`config.mk`:
```
export PLATFORM = asap7
export DESIGN_NAME = bcd_countdown_timer
export DESIGN_NICKNAME = d
export VERILOG_FILES = /design/src/rtl/timer_pkg.sv /design/src/rtl/bcd_down_digit.sv /design/src/rtl/bcd_countdown_timer.sv
export SDC_FILE = /design/constraint.sdc
export NUM_CORES = 1
export LEC_CHECK = 0
export ABC_AREA = 1
export ABC_CLOCK_PERIOD_IN_PS = 340
export BUFFER_PORTS_ARGS = -buffer_cell BUFx2_ASAP7_75t_R
export CAP_MARGIN = 20
export CORE_AREA = 1 1 13.2 12.2
export CORNER = TC
export DETAILED_ROUTE_END_ITERATION = 10
export DIE_AREA = 0 0 14.2 13.2
export PLACE_DENSITY = 0.78
export SKIP_LAST_GASP = 1
export SYNTH_ARGS = -nofsm -noshare
export SYNTH_HDL_FRONTEND = slang
export SYNTH_SLANG_ARGS = --single-unit
```
`constraint.sdc`:
```
# times in ps, capacitances in fF
create_clock -name iCLK -period 340 [get_ports iCLK]
set_input_delay 17 -clock iCLK [delete_from_list [all_inputs] [get_ports iCLK]]
set_output_delay 17 -clock iCLK [all_outputs]
set_load 0.5 [all_outputs]
```
`src/rtl/timer_pkg.sv`:
```
// Shared types, digit limits and preset clamping for the BCD countdown timer.
package timer_pkg;

    localparam int unsigned DIGIT_W    = 4;
    localparam int unsigned NUM_DIGITS = 6;
    localparam int unsigned CNT_W      = DIGIT_W * NUM_DIGITS;

    localparam logic [DIGIT_W-1:0] DIGIT_MAX_TENS  = 4'd5;
    localparam logic [DIGIT_W-1:0] DIGIT_MAX_UNITS = 4'd9;

    typedef enum logic [1:0] {
        ST_IDLE  = 2'd0,
        ST_RUN   = 2'd1,
        ST_PAUSE = 2'd2,
        ST_ALARM = 2'd3
    } state_t;

    // Digit 0 is 10ms; digits 3 (10s) and 5 (10m) are base-6.
    function automatic logic [DIGIT_W-1:0] digit_max(input int unsigned idx);
        return (idx == 3 || idx == 5) ? DIGIT_MAX_TENS : DIGIT_MAX_UNITS;
    endfunction

    function automatic logic [DIGIT_W-1:0] clamp_digit(input logic [DIGIT_W-1:0] d,
                                                       input logic [DIGIT_W-1:0] max);
        return (d > max) ? max : d;
    endfunction

    function automatic logic [CNT_W-1:0] clamp_preset(input logic [CNT_W-1:0] p);
        logic [CNT_W-1:0] r;
        r = '0;
        for (int unsigned i = 0; i < NUM_DIGITS; i++) begin
            r[i*DIGIT_W +: DIGIT_W] = clamp_digit(p[i*DIGIT_W +: DIGIT_W], digit_max(i));
        end
        return r;
    endfunction

endpackage

```
`src/rtl/bcd_down_digit.sv`:
```
// One BCD down-counting digit; wraps to MAX on borrow and passes the borrow upward.
module bcd_down_digit
    import timer_pkg::*;
#(
    parameter logic [DIGIT_W-1:0] MAX = DIGIT_MAX_UNITS
) (
    input  logic               clk,
    input  logic               rst,
    input  logic               load,
    input  logic [DIGIT_W-1:0] load_data,
    input  logic               borrow_in,
    input  logic               dec_en,
    output logic [DIGIT_W-1:0] digit,
    output logic               borrow_out_c,
    output logic               is_zero_c
);

    assign is_zero_c    = (digit == '0);
    assign borrow_out_c = borrow_in && is_zero_c;

    // Digit register: load wins over decrement.
    always_ff @(posedge clk) begin
        if (rst) begin
            digit <= '0;
        end else if (load) begin
            digit <= load_data;
        end else if (dec_en && borrow_in) begin
            digit <= is_zero_c ? MAX : digit - DIGIT_W'(1);
        end
    end

endmodule

```
`src/rtl/bcd_countdown_timer.sv`:
```
// mm:ss.cc countdown timer: FSM, prescaler, alarm hold counter and reload register.
module bcd_countdown_timer
    import timer_pkg::*;
#(
    parameter int unsigned TICK_DIV   = 500000,
    parameter int unsigned TICK_W     = 19,
    parameter int unsigned ALARM_HOLD = 100
) (
    input  logic             iCLK,
    input  logic             iRST,
    input  logic             iLOAD,
    input  logic [CNT_W-1:0] iPRESET,
    input  logic             iSTART,
    input  logic             iSTOP,
    input  logic             iMODE,
    output logic [CNT_W-1:0] oCNT,
    output logic             oRUN,
    output logic             oDONE,
    output logic             oALARM
);

    localparam int unsigned ALARM_W = (ALARM_HOLD < 2) ? 1 : $clog2(ALARM_HOLD + 1);

    state_t             state_q, state_d;
    logic [TICK_W-1:0]  pre_q, pre_d;
    logic [ALARM_W-1:0] alarm_cnt_q, alarm_cnt_d;
    logic [CNT_W-1:0]   reload_q, reload_d;
    logic               pend_q, pend_d;
    logic               run_q, done_q, done_d, alarm_q;

    logic [CNT_W-1:0]      cnt;
    logic [NUM_DIGITS:0]   borrow_c;
    logic [NUM_DIGITS-1:0] is_zero_c;
    logic                  dig_load_c, dig_dec_c;
    logic [CNT_W-1:0]      dig_data_c;
    logic                  counting_c, tick_c, cnt_zero_c, cnt_one_c;

    // Borrow chain from 10ms up to 10m; a borrow out of the top means every digit is zero.
    assign borrow_c[0] = 1'b1;
    for (genvar i = 0; i < NUM_DIGITS; i++) begin : g_digit
        bcd_down_digit #(
            .MAX((i == 3 || i == 5) ? DIGIT_MAX_TENS : DIGIT_MAX_UNITS)
        ) u_digit (
            .clk         (iCLK),
            .rst         (iRST),
            .load        (dig_load_c),
            .load_data   (dig_data_c[i*DIGIT_W +: DIGIT_W]),
            .borrow_in   (borrow_c[i]),
            .dec_en      (dig_dec_c),
            .digit       (cnt[i*DIGIT_W +: DIGIT_W]),
            .borrow_out_c(borrow_c[i+1]),
            .is_zero_c   (is_zero_c[i])
        );
    end

    assign cnt_zero_c = borrow_c[NUM_DIGITS];
    assign cnt_one_c  = (cnt[DIGIT_W-1:0] == DIGIT_W'(1)) && (&is_zero_c[NUM_DIGITS-1:1]);
    assign counting_c = (state_q == ST_RUN) || (state_q == ST_ALARM && alarm_cnt_q != '0);
    assign tick_c     = counting_c && (pre_q == TICK_W'(TICK_DIV - 1));

    assign oCNT   = cnt;
    assign oRUN   = run_q;
    assign oDONE  = done_q;
    assign oALARM = alarm_q;

    // State and datapath registers.
    always_ff @(posedge iCLK) begin
        if (iRST) begin
            state_q     <= ST_IDLE;
            pre_q       <= '0;
            alarm_cnt_q <= '0;
            reload_q    <= '0;
            pend_q      <= 1'b0;
            run_q       <= 1'b0;
            done_q      <= 1'b0;
            alarm_q     <= 1'b0;
        end else begin
            state_q     <= state_d;
            pre_q       <= pre_d;
            alarm_cnt_q <= alarm_cnt_d;
            reload_q    <= reload_d;
            pend_q      <= pend_d;
            run_q       <= (state_d == ST_RUN);
            done_q      <= done_d;
            alarm_q     <= (alarm_cnt_d != '0);
        end
    end

    // Next-state, prescaler, alarm and digit control.
    always_comb begin
        state_d     = state_q;
        pre_d       = pre_q;
        alarm_cnt_d = alarm_cnt_q;
        reload_d    = reload_q;
        pend_d      = pend_q;
        done_d      = 1'b0;
        dig_load_c  = 1'b0;
        dig_dec_c   = 1'b0;
        dig_data_c  = reload_q;

        if (counting_c) begin
            pre_d = tick_c ? '0 : pre_q + TICK_W'(1);
        end
        if (tick_c && alarm_cnt_q != '0) begin
            alarm_cnt_d = alarm_cnt_q - ALARM_W'(1);
        end

        if (iLOAD) begin
            dig_load_c  = 1'b1;
            dig_data_c  = clamp_preset(iPRESET);
            reload_d    = clamp_preset(iPRESET);
            pre_d       = '0;
            alarm_cnt_d = '0;
            pend_d      = 1'b0;
            state_d     = ST_IDLE;
        end else begin
            case (state_q)
                ST_IDLE: begin
                    if (!iSTOP && iSTART && !cnt_zero_c) state_d = ST_RUN;
                end
                ST_PAUSE: begin
                    if (!iSTOP && iSTART) state_d = ST_RUN;
                end
                ST_RUN: begin
                    // The prescaler still advances on the pausing edge so resume timing is exact.
                    if (tick_c) begin
                        if (pend_q) begin
                            dig_load_c = 1'b1;
                            pend_d     = 1'b0;
                        end else if (cnt_one_c) begin
                            dig_dec_c   = 1'b1;
                            done_d      = 1'b1;
                            alarm_cnt_d = ALARM_W'(ALARM_HOLD);
                            if (iMODE && reload_q != '0) pend_d  = 1'b1;
                            else                         state_d = ST_ALARM;
                        end else begin
                            dig_dec_c = 1'b1;
                        end
                    end
                    if (iSTOP && state_d == ST_RUN) state_d = ST_PAUSE;
                end
                ST_ALARM: begin
                    if (iSTOP) begin
                        alarm_cnt_d = '0;
                        state_d     = ST_IDLE;
                    end else if (alarm_cnt_d == '0) begin
                        state_d = ST_IDLE;
                    end
                end
                default: state_d = ST_IDLE;
            endcase
        end
    end

endmodule

```
# Yosys cells after proc, flatten, opt, wreduce, memory -nomap -nowiden
# Cells that the tools add are included.
# W data, S select, Z words.
# op_classes
reduce_logical,42
n_addsub,8
muxes,58
n_eq_ne,7
bitwise,2
order_cmp,6
# ops
operator,count
$mux W4,24
$mux W7,6
$logic_not A4 Y1,6
$mux W2,12
$mux W24,1
$reduce_bool A24 Y1,1
$sub A4 B1 Y4 const B,6
$add A19 B1 Y19 const B,1
$eq A19 B19 Y1 const B,1
$mux W19,1
$logic_and A1 B1 Y1,18
$gt A4 B4 Y1 const B,4
$pmux W7 S2,1
$reduce_bool A7 Y1,2
$mux W1,12
$reduce_bool A2 Y1,6
$gt A4 B3 Y1 const B,2
$pmux W2 S4,1
$logic_not A7 Y1,1
$sub A7 B1 Y7 const B,1
$eq A2 B1 Y1 const B,3
$reduce_and A5 Y1,1
$reduce_or A5 Y1,1
$eq A2 B2 Y1 const B,2
other kinds (7),9
# word_totals
regBits,80
wordCells,137

# Depth between registers and ports, before layout
# Gate-level depths: netlist of run 1.
# depth
ltp_word,14
ltp_mapped,13
depth_no_buf,13

# Cells and area by module
# A second synthesis of run 1 with hierarchy kept.
# hier_totals
cells_unflattened,646
area_unflattened_um2,78.703
# modules_own_cells
mod,instances,area_each_um2,seq_area_each_um2,cells_per_inst
bcd_countdown_timer,1,51.817,16.330,434
bcd_down_digit at g_digit[0].u_digit ...,4,4.622,1.166,35
bcd_down_digit at g_digit[3].u_digit ...,2,4.199,1.166,36

# Worst setup path before layout of run 1
# No wires, ideal clock.
# synth_timing
path_type,reg2reg
startpoint,register pre_q[9]
endpoint,register g_digit[1].u_digit.digit[3]
required_ps,319.9
synth_period_minus_slack_ps,336.6
path_buffers,0
arrival_ps,316.5
stages_incl_launch_ff,12
setup_slack_ps,3.4
setup_ps,20.1
path_cell_list,DFFHQNx1 NAND2x1 NOR2x2 NAND2x2 NOR2x2 NAND3x2 NAND2x2 INVx1 AO21x2 INVx1 OA211x2 NOR2x2
# synth_between
elab_chain_cells,7
# synth_lines
item,line,rtl
start: declaration,bcd_countdown_timer.sv:25,"logic [TICK_W-1:0] pre_q, pre_d;"
start signal: assignment,bcd_countdown_timer.sv:79,pre_q <= pre_d;
$eq A19 B19 Y1 (*),bcd_countdown_timer.sv:59,assign tick_c = counting_c && (pre_q == TICK_W'(TICK_DIV - 1));
$logic_and A1 B1 Y1 (*),bcd_countdown_timer.sv:59,
$mux W1,bcd_countdown_timer.sv:126,if (tick_c) begin
$mux W1,bcd_countdown_timer.sv:117,case (state_q)
$mux W1,bcd_countdown_timer.sv:108,if (iLOAD) begin
$logic_and A1 B1 Y1,bcd_down_digit.sv:27,end else if (dec_en && borrow_in) begin
$reduce_bool A2 Y1 (no line),n/a,
end signal: assignment,bcd_down_digit.sv:26,digit <= load_data;
end signal: assignment,bcd_down_digit.sv:28,digit <= is_zero_c ? MAX : digit - DIGIT_W'(1);
end: declaration,bcd_down_digit.sv:13,"output logic [DIGIT_W-1:0] digit,"
# Mark *: on every way between the ends. The rest lies on a longest branch, timed or not.
# A chain may end at the register's enable or synchronous reset.

# Final worst setup path of run 1
# layout_timing
startpoint,register pre_q[0]
endpoint,register g_digit[4].u_digit.digit[1]
# layout_between
elab_chain_cells,7
# layout_lines
item,line
$eq A19 B19 Y1 (*),bcd_countdown_timer.sv:59
$logic_and A1 B1 Y1 (*),bcd_countdown_timer.sv:59
$mux W1,bcd_countdown_timer.sv:126
$mux W1,bcd_countdown_timer.sv:117
$mux W1,bcd_countdown_timer.sv:108
$logic_and A1 B1 Y1,bcd_down_digit.sv:27
$reduce_bool A2 Y1 (no line),n/a
end signal: assignment,bcd_down_digit.sv:26
end signal: assignment,bcd_down_digit.sv:28
end: declaration,bcd_down_digit.sv:13
# Marks and branches as above.

==> impl_metrics.ini, run 1 <==
[outcome]
status = completed

[yosys]
ys_top_cells_by_area = DFFHQNx1, NOR2x1, INVx1
synth_cell_types = 39
synth-seq-cells = 80
yosysSeqAreaShare_pct = 33.0
post-synth-top-area-cell = DFFHQNx1
synth_top_flop_cell = DFFHQNx1
yosysWarnings = 1
avgSynthCellArea_sq_um = 0.118
synth_top_area_share_pct = 33.0
syn-num-nets = 632
synth.cell_area_sq_um = 70.8
synthArstFlopShare_pct = 0
synth_cells = 602

[final_layout]
final_cells = 812
final_cell_mix = BUFx2, INVx1, DFFHQNx1
diodes = 0
syn_to_final_growth_pct = 18.0
final_common_cell = BUFx2
nets = 755
fin_util_pct = 62.1
multi_input_area_sq_um = 41.4
n_fill_cell = 682
seqCellArea_sq_um = 23.3
drive_gt1_share_pct = 35.1

[setup_path]
required_ps = 392
r2r_start = pre_q[0]$_SDFFE_PP0P_
r2r-end = g_digit[4].u_digit.digit[1]$_SDFFE_PP0P_
worstPathArrival_ps = 380
r2r_slack_ps = 11
critPathKind = reg2reg
ff2ff_path_depth = 11
worst_setup_path_start_kind = flop
end_kind = flop
crit_fanout = 6

[timing]
min_period_ps = 329
worst_pin_slew_ps = 104
hold_viol = 0
skew_ps = 5.14
fmax_ghz = 3.04
setup_slack_ps = 11.2
setup_viol = 0
slew_violations = 0
rsz0062_at_grt = yes
relSlewSlack_pct = 67.6
whs_ps = 2.70
finalCritPeriodShare_pct = 96.7

[routing]
vias = 5431
wl_m3_um = 698
drc = 0
m4WireLength_um = 138
via_per_inst = 6.69
wl_per_cell_um = 1.76
dr.pass1.iters = 3
wl_m2_um = 546
drt_iter0_drc = 78
routed_wl_um = 1430
drt.antenna.violating_nets = 0

[clocking]
clk_path_buf_depth = 2
path_clk_slew_ps = 25
root_buffer = BUFx4
cts_tree = built
cts_buffers = 9
insertion_delay_ps = 65
clock_sinks = 80
ctsHtreeMaxLevel = 3

[floorplan]
die_w_um = 14.2
rows = 41
num_io_pins = 57
die-height_um = 13.2
initial_core_util_pct = 52.6
core_sq_um = 135
die-area_sq_um = 187

[global_routing]
grt_start_max_net_pins = 31
grt-ovfl-total = 0
grt_usage_pct = 9.49
grt_pass1_vias = 5122
grt_pass1_wl_um = 2300

[power]
powerDensity_mw_per_mm2 = 7560
power_leakage_nw = 75.5
power_mw = 0.631
ir_drop_mv = 2.55

[placement]
placedCellCount = 747
dp_slack_ps = 0.0672
portBuffers = 56
gp_congestion = 0.558
hpwl_um = 1120

[worst_hold_path]
worstHoldEndpoint = oRUN$_SDFF_PP0_
hp-start = iLOAD
whs_path_depth = 4
hold_path.class = in2reg

[job]
maxCapViolCount = 0
## what timing repair did
item	CTS	global route
hold buffers	36	4
gates resized for setup	0	3
setup buffers	1	8
pin swaps	0	3
endpoints found under the hold margin	28	4
setup endpoints to repair	1	6
## metrics by stage
step / area, sq um / setup TNS (ps)
CTS: 82.3 / 0
detailed placement: 78.0 / 0
floorplan: 70.8 / 0
finish: 83.5 / 0
global placement: 78.0 / 0
global route: 83.5 / -2.11
## critical path, stage by stage, from the launching register on
cell,delay [ps]
DFFHQNx1,64
NOR2x1,26
NAND2x2,24
NOR2x2,22
NAND3x2,20
NAND2x2,18
BUFx3,27
OAI21x1,18
INVx2,18
AND2x2,31
INVx1,16
OA211x2,29
## cell type report
class | count | area share (%)
clock buffer | 14 | 1.75
clock inverter | 2 | 0.175
inverter | 101 | 5.40
multi-input combinational | 400 | 49.6
sequential | 80 | 27.9
tap | 82 | 2.86
timing repair buffer | 133 | 12.3
## where the power goes
group          internal, mW  switching, mW
logic                0.0767         0.0775
registers             0.294         0.0115
clock network        0.0762         0.0959
total                 0.446          0.185
## metal layers
| metal | up-vias | GRT usage (%) | part of all wire (%) |
|---|---|---|---|
| M1 | 2211 | - | - |
| M2 | 2849 | 21.9 | 38 |
| M3 | 317 | 19.0 | 49 |
| M4 | 52 | 2.31 | 9.7 |
| M5 | 2 | 3.12 | 3.2 |
| M6 | 0 | 0 | 0 |
| M7 | - | 0 | 0 |
## synthesized netlist by cell type, types with 3 or more instances
cell type and number:
XNOR2x2 3, OA211x2 6, AND3x1 33, AND4x1 4
DFFHQNx1 80, BUFx2 16, AO22x1 7, NAND3x1 4
AO32x1 5, NOR2x2 7, NAND2x2 6, INVx2 4
NAND2x1 47, INVx1 96, OAI21x1 20, OR2x2 3
NOR3x1 3, AOI22x1 10, BUFx3 3, AND5x1 3
AND2x2 34, XOR2x2 6, AOI21x1 32, OA21x2 28
AO21x1 46, NOR2x1 70, OR4x1 4, OR3x1 8
## flip-flops by register name (all words and copies together), names as in the netlist
name,count
g_digit.u_digit.digit,24
alarm_cnt_q,7
oRUN,1
oDONE,1
reload_q,24
state_q,2
pre_q,19
oALARM,1
pend_q,1
## how the worst max path moves through the flow
stage                                 from                                  endpoint  slack (ps)  cells after the start
floorplan            pre_q[9]$_SDFFE_PP0P_  g_digit[1].u_digit.digit[3]$_SDFFE_PP0P_           3                     11
CTS                  pre_q[0]$_SDFFE_PP0P_  g_digit[4].u_digit.digit[1]$_SDFFE_PP0P_           1                     11
detailed placement  pre_q[16]$_SDFFE_PP0P_  g_digit[4].u_digit.digit[1]$_SDFFE_PP0P_        0.07                     11
finish               pre_q[0]$_SDFFE_PP0P_  g_digit[4].u_digit.digit[1]$_SDFFE_PP0P_          11                     11
global placement     pre_q[0]$_SDFFE_PP0P_  g_digit[4].u_digit.digit[1]$_SDFFE_PP0P_           8                     11
global route         pre_q[5]$_SDFFE_PP0P_  g_digit[4].u_digit.digit[1]$_SDFFE_PP0P_          -2                     12
## kinds of logic (layout without fill, tap and decap cells)
logic type / after synthesis / in the layout / synth area share [%]
xor+xnor: 9 / 9 / 2.04
flops: 80 / 80 / 33.0
compound gates: 160 / 160 / 24.8
buf+inv: 122 / 250 / 8.80
simple gates: 231 / 231 / 31.4
No activity file was read; power rests on OpenSTA's default activity.
==> inputs of run 2 (changes only) <==
--- a/config.mk
+++ b/config.mk
@@ -13,6 +13,7 @@
 export CORNER = TC
 export DETAILED_ROUTE_END_ITERATION = 10
 export DIE_AREA = 0 0 14.2 13.2
+export MAX_ROUTING_LAYER = M5
 export PLACE_DENSITY = 0.78
 export SKIP_LAST_GASP = 1
 export SYNTH_ARGS = -nofsm -noshare
==> impl_metrics.ini, run 2 (synthesized netlist as in run 1, its figures left out) <==
[timing]
worst_pin_slew_ps = 102
setup_viol = 0
relSlewSlack_pct = 68.0
finalCritPeriodShare_pct = 96.7
rsz0062_at_grt = yes
min_period_ps = 329
skew_ps = 4.91
hold_viol = 0
tns_ps = 0
fmax_ghz = 3.04
slew_violations = 0

[power]
ir_drop_mv = 2.88
powerDensity_mw_per_mm2 = 8060
power_leakage_nw = 77.5

[placement]
gp_congestion = 0.606
hpwl_um = 1120
placedCellCount = 747
portBuffers = 56

[final_layout]
drive_gt1_share_pct = 35.4
multi_input_area_sq_um = 41.3
syn_to_final_growth_pct = 19.5
seqCellArea_sq_um = 23.3
nets = 761
n_fill_cell = 691
final_cells = 817
final_cell_mix = BUFx2, INVx1, DFFHQNx1
largestRegisters = g_digit.u_digit.digit x24, reload_q x24, pre_q x19
fin_util_pct = 62.9
diodes = 0
final_common_cell = BUFx2

[routing]
drt_iter0_drc = 65
drt.antenna.violating_nets = 0
drc = 0
vias = 5467
m4WireLength_um = 119
via_per_inst = 6.69
wl_per_cell_um = 1.79
wl_m3_um = 740
routed_wl_um = 1460
wl_m2_um = 567
dr.pass1.iters = 4

[global_routing]
grt_pass1_wl_um = 2370
grt_usage_pct = 12.7
grt_start_max_net_pins = 31
grt-ovfl-total = 0
grt_pass1_vias = 5185

[clocking]
clock_sinks = 80
ctsHtreeMaxLevel = 3
root_buffer = BUFx4
path_clk_slew_ps = 26
clk_path_buf_depth = 2
cts_tree = built
cts_buffers = 9
insertion_delay_ps = 67

[setup_path]
worst_setup_path_start_kind = flop
required_ps = 393
critPathKind = reg2reg
worstPathArrival_ps = 382
end_kind = flop
crit_fanout = 7

[floorplan]
num_io_pins = 57
rows = 41
die-area_sq_um = 187
die_w_um = 14.2
initial_core_util_pct = 52.6
die-height_um = 13.2
core_sq_um = 135

[worst_hold_path]
hold_path.class = in2reg

[outcome]
status = completed

[job]
maxCapViolCount = 0
run 2: per-layer routing:
layer | global-route usage [%] | up-vias | part of all wire [%]
M3 | 20.4 | 274 | 51
M6 | - | 0 | 0
M7 | - | - | 0
M4 | 2.70 | 46 | 8.1
M5 | 2.51 | 0 | 2.5
M2 | 21.8 | 2925 | 39
M1 | - | 2222 | -
run 2: final cells by class:
type,instances,area share [%]
multi-input cells,400,48.9
flip-flops and latches,80,27.6
repair buffers,139,12.8
inverters,101,5.33
well taps,82,2.83
clock buffers,13,2.40
clock inverters,2,0.207
run 2: critical path: stages, from the launching register on:
cell and delay (ps):
DFFHQNx1 73, NAND2x2 18, NOR2x1 20, AOI21x1 24
NOR2x2 20, INVx3 17, NAND2x1 24, NOR2x1 20
XOR2x2 41, NAND2x1 11, OAI21x1 19, AOI21x1 14
NOR2x1 13
run 2: final timing paths:
check | startpoint | end | slack (ps) | cells past startpoint
min | iPRESET[23] | reload_q[22]$_SDFF_PP0_ | 5 | 4
min reg2reg | reload_q[23]$_SDFF_PP0_ | reload_q[23]$_SDFF_PP0_ | 58 | 1
max | alarm_cnt_q[0]$_SDFF_PP0_ | oRUN$_SDFF_PP0_ | 11 | 12
max reg2reg | alarm_cnt_q[0]$_SDFF_PP0_ | oRUN$_SDFF_PP0_ | 11 | 12
run 2: where the power goes:
group,leakage (nW),internal (mW),switching [mW]
clock,2.98,0.120,0.101
combinational,56.8,0.0772,0.0784
sequential,17.8,0.294,0.0115
run 2: stage by stage:
stage               power (mW)  hold WS [ps]  cell area [sq um]  worst slack, ps
floorplan                0.431          23.5               70.8             3.44
global placement         0.459          46.4               78.0             8.35
detailed placement       0.461          46.4               78.0            0.483
CTS                      0.680         0.870               83.3            0.410
global route             0.698          2.83               84.6           -0.965
finish                   0.682          5.26               84.6             11.3
run 2: what timing repair did:
| action | CTS | global route |
|---|---|---|
| gates resized for setup | 0 | 2 |
| hold endpoints to repair | 34 | 1 |
| endpoints found under the setup margin | 0 | 7 |
| setup buffers | 0 | 12 |
| hold buffers | 42 | 1 |
==> inputs of run 3 (changes only) <==
--- a/config.mk
+++ b/config.mk
@@ -15,6 +15,7 @@
 export DIE_AREA = 0 0 14.2 13.2
 export MAX_ROUTING_LAYER = M5
 export PLACE_DENSITY = 0.78
+export REMOVE_ABC_BUFFERS = 1
 export SKIP_LAST_GASP = 1
 export SYNTH_ARGS = -nofsm -noshare
 export SYNTH_HDL_FRONTEND = slang
==> impl_metrics.ini, run 3 (synthesized netlist as in run 1, its figures left out) <==
[final_layout]
diodes = 0
final_cells = 799
syn_to_final_growth_pct = 16.3
final_cell_mix = INVx1, BUFx2, DFFHQNx1
n_fill_cell = 687
largestRegisters = g_digit.u_digit.digit x24, reload_q x24, pre_q x19
final_common_cell = INVx1
nets = 744
drive_gt1_share_pct = 33.9

[timing]
skew_ps = 3.83
finalCritPeriodShare_pct = 96.7
fmax_ghz = 3.04
slew_violations = 0
worst_pin_slew_ps = 99.7
hold_viol = 0
relSlewSlack_pct = 68.8
min_period_ps = 329
setup_viol = 0
whs_ps = 2.55
rsz0062_at_grt = no
tns_ps = 0

[setup_path]
worst_setup_path_start_kind = flop
crit_fanout = 8
worstPathArrival_ps = 388
crit_family = simple AND/OR/NAND/NOR gates
slowest_stage = DFFHQNx1
end_kind = flop
critPathKind = reg2reg
required_ps = 399
worstPathBufferInverterCount = 1
max_stage_delay_ps = 64
crit_chain = NOR2x1 -> NAND2x2 -> NOR2x2 -> NAND3x2 -> NAND2x2 -> NAND2x2 -> AND2x4 -> NOR2x2 -> INVx2 -> AO21x1 -> NOR2x2

[job]
maxCapViolCount = 0

[routing]
wl_per_cell_um = 1.72
routed_wl_um = 1370
drt.antenna.violating_nets = 0
vias = 5252
via_per_inst = 6.57
drt_iter0_drc = 110
drc = 0
dr.pass1.iters = 4

[global_routing]
grt-ovfl-total = 0
grt_pass1_wl_um = 2300
grt_start_max_net_pins = 27
grt_pass1_vias = 5148
grt_usage_pct = 12.2

[clocking]
clock_sinks = 80
ctsHtreeMaxLevel = 3
path_clk_slew_ps = 23
root_buffer = BUFx4
clk_path_buf_depth = 2
insertion_delay_ps = 63
cts_tree = built
cts_buffers = 9

[power]
ir_drop_mv = 2.29
power_mw = 0.616
power_leakage_nw = 73.8
powerDensity_mw_per_mm2 = 7480

[floorplan]
num_io_pins = 57
die-area_sq_um = 187
initial_core_util_pct = 52.6
core_sq_um = 135
die-height_um = 13.2
die_w_um = 14.2
rows = 41

[worst_hold_path]
hold_path.class = in2reg

[placement]
hpwl_um = 1100
gp_congestion = 0.611
placedCellCount = 749
portBuffers = 56

[outcome]
status = completed
[run 3: stage by stage]
stage | util [%] | setup slack, ps | area [sq um]
6_report | 61.2 | 11.1 | 82.3
5_1_grt | 61.2 | 1.44 | 82.3
4_1_cts | 60.8 | 0.571 | 81.7
3_5_place_dp | 58.1 | 1.80 | 78.1
3_3_place_gp | 58.1 | 5.82 | 78.1
2_1_floorplan | - | -51.4 | 69.0
[run 3: worst reg2reg max path, delay by kind of cell (launching register included)]
kind	cells	stage delay (ps)
buffers and inverters	1	17
AOI/OAI and AO/OA	1	26
DFF	1	64
and+or+nand+nor	9	217
[run 3: area by class of cell]
| cell class | count | area (sq um) | area share [%] |
|---|---|---|---|
| well taps | 82 | 2.39 | 2.90 |
| flip-flops and latches | 80 | 23.3 | 28.3 |
| clock buffers | 14 | 1.41 | 1.72 |
| multi-input cells | 400 | 41.2 | 50.1 |
| inverters | 101 | 4.53 | 5.51 |
| repair buffers | 122 | 9.45 | 11.5 |
[run 3: power by group]
part / switching [mW] / leakage (nW) / internal, mW / total, mW
combinational: 0.0762 / 54.4 / 0.0751 / 0.151
clock: 0.0899 / 1.62 / 0.0695 / 0.159
sequential: 0.0117 / 17.8 / 0.294 / 0.305
total: 0.178 / 73.8 / 0.438 / 0.616
[run 3: final timing paths]
check | startpoint | to | slack [ps] | depth (start not counted)
worst max register to register | pre_q[0]$_SDFFE_PP0P_ | g_digit[1].u_digit.digit[3]$_SDFFE_PP0P_ | 11 | 11
worst max-delay path | pre_q[0]$_SDFFE_PP0P_ | g_digit[1].u_digit.digit[3]$_SDFFE_PP0P_ | 11 | 11
worst min-delay path | iPRESET[3] | reload_q[3]$_SDFF_PP0_ | 3 | 4
worst min register to register | pre_q[18]$_SDFFE_PP0P_ | pre_q[18]$_SDFFE_PP0P_ | 58 | 1
[run 3: routing by layer]
layer  global-route usage (%)  routed length [um]
M7                          -                   0
M6                          -                   0
M5                       2.97                  39
M4                       2.10                 100
M3                       19.1                 684
M2                       21.5                 551
[run 3: repair_timing]
action / 4_1_cts / 5_1_grt
gates resized for setup: 0 / 2
endpoints found under the setup margin: 0 / 10
hold buffers: 30 / 2
setup buffers: 0 / 4
endpoints found under the hold margin: 23 / 2
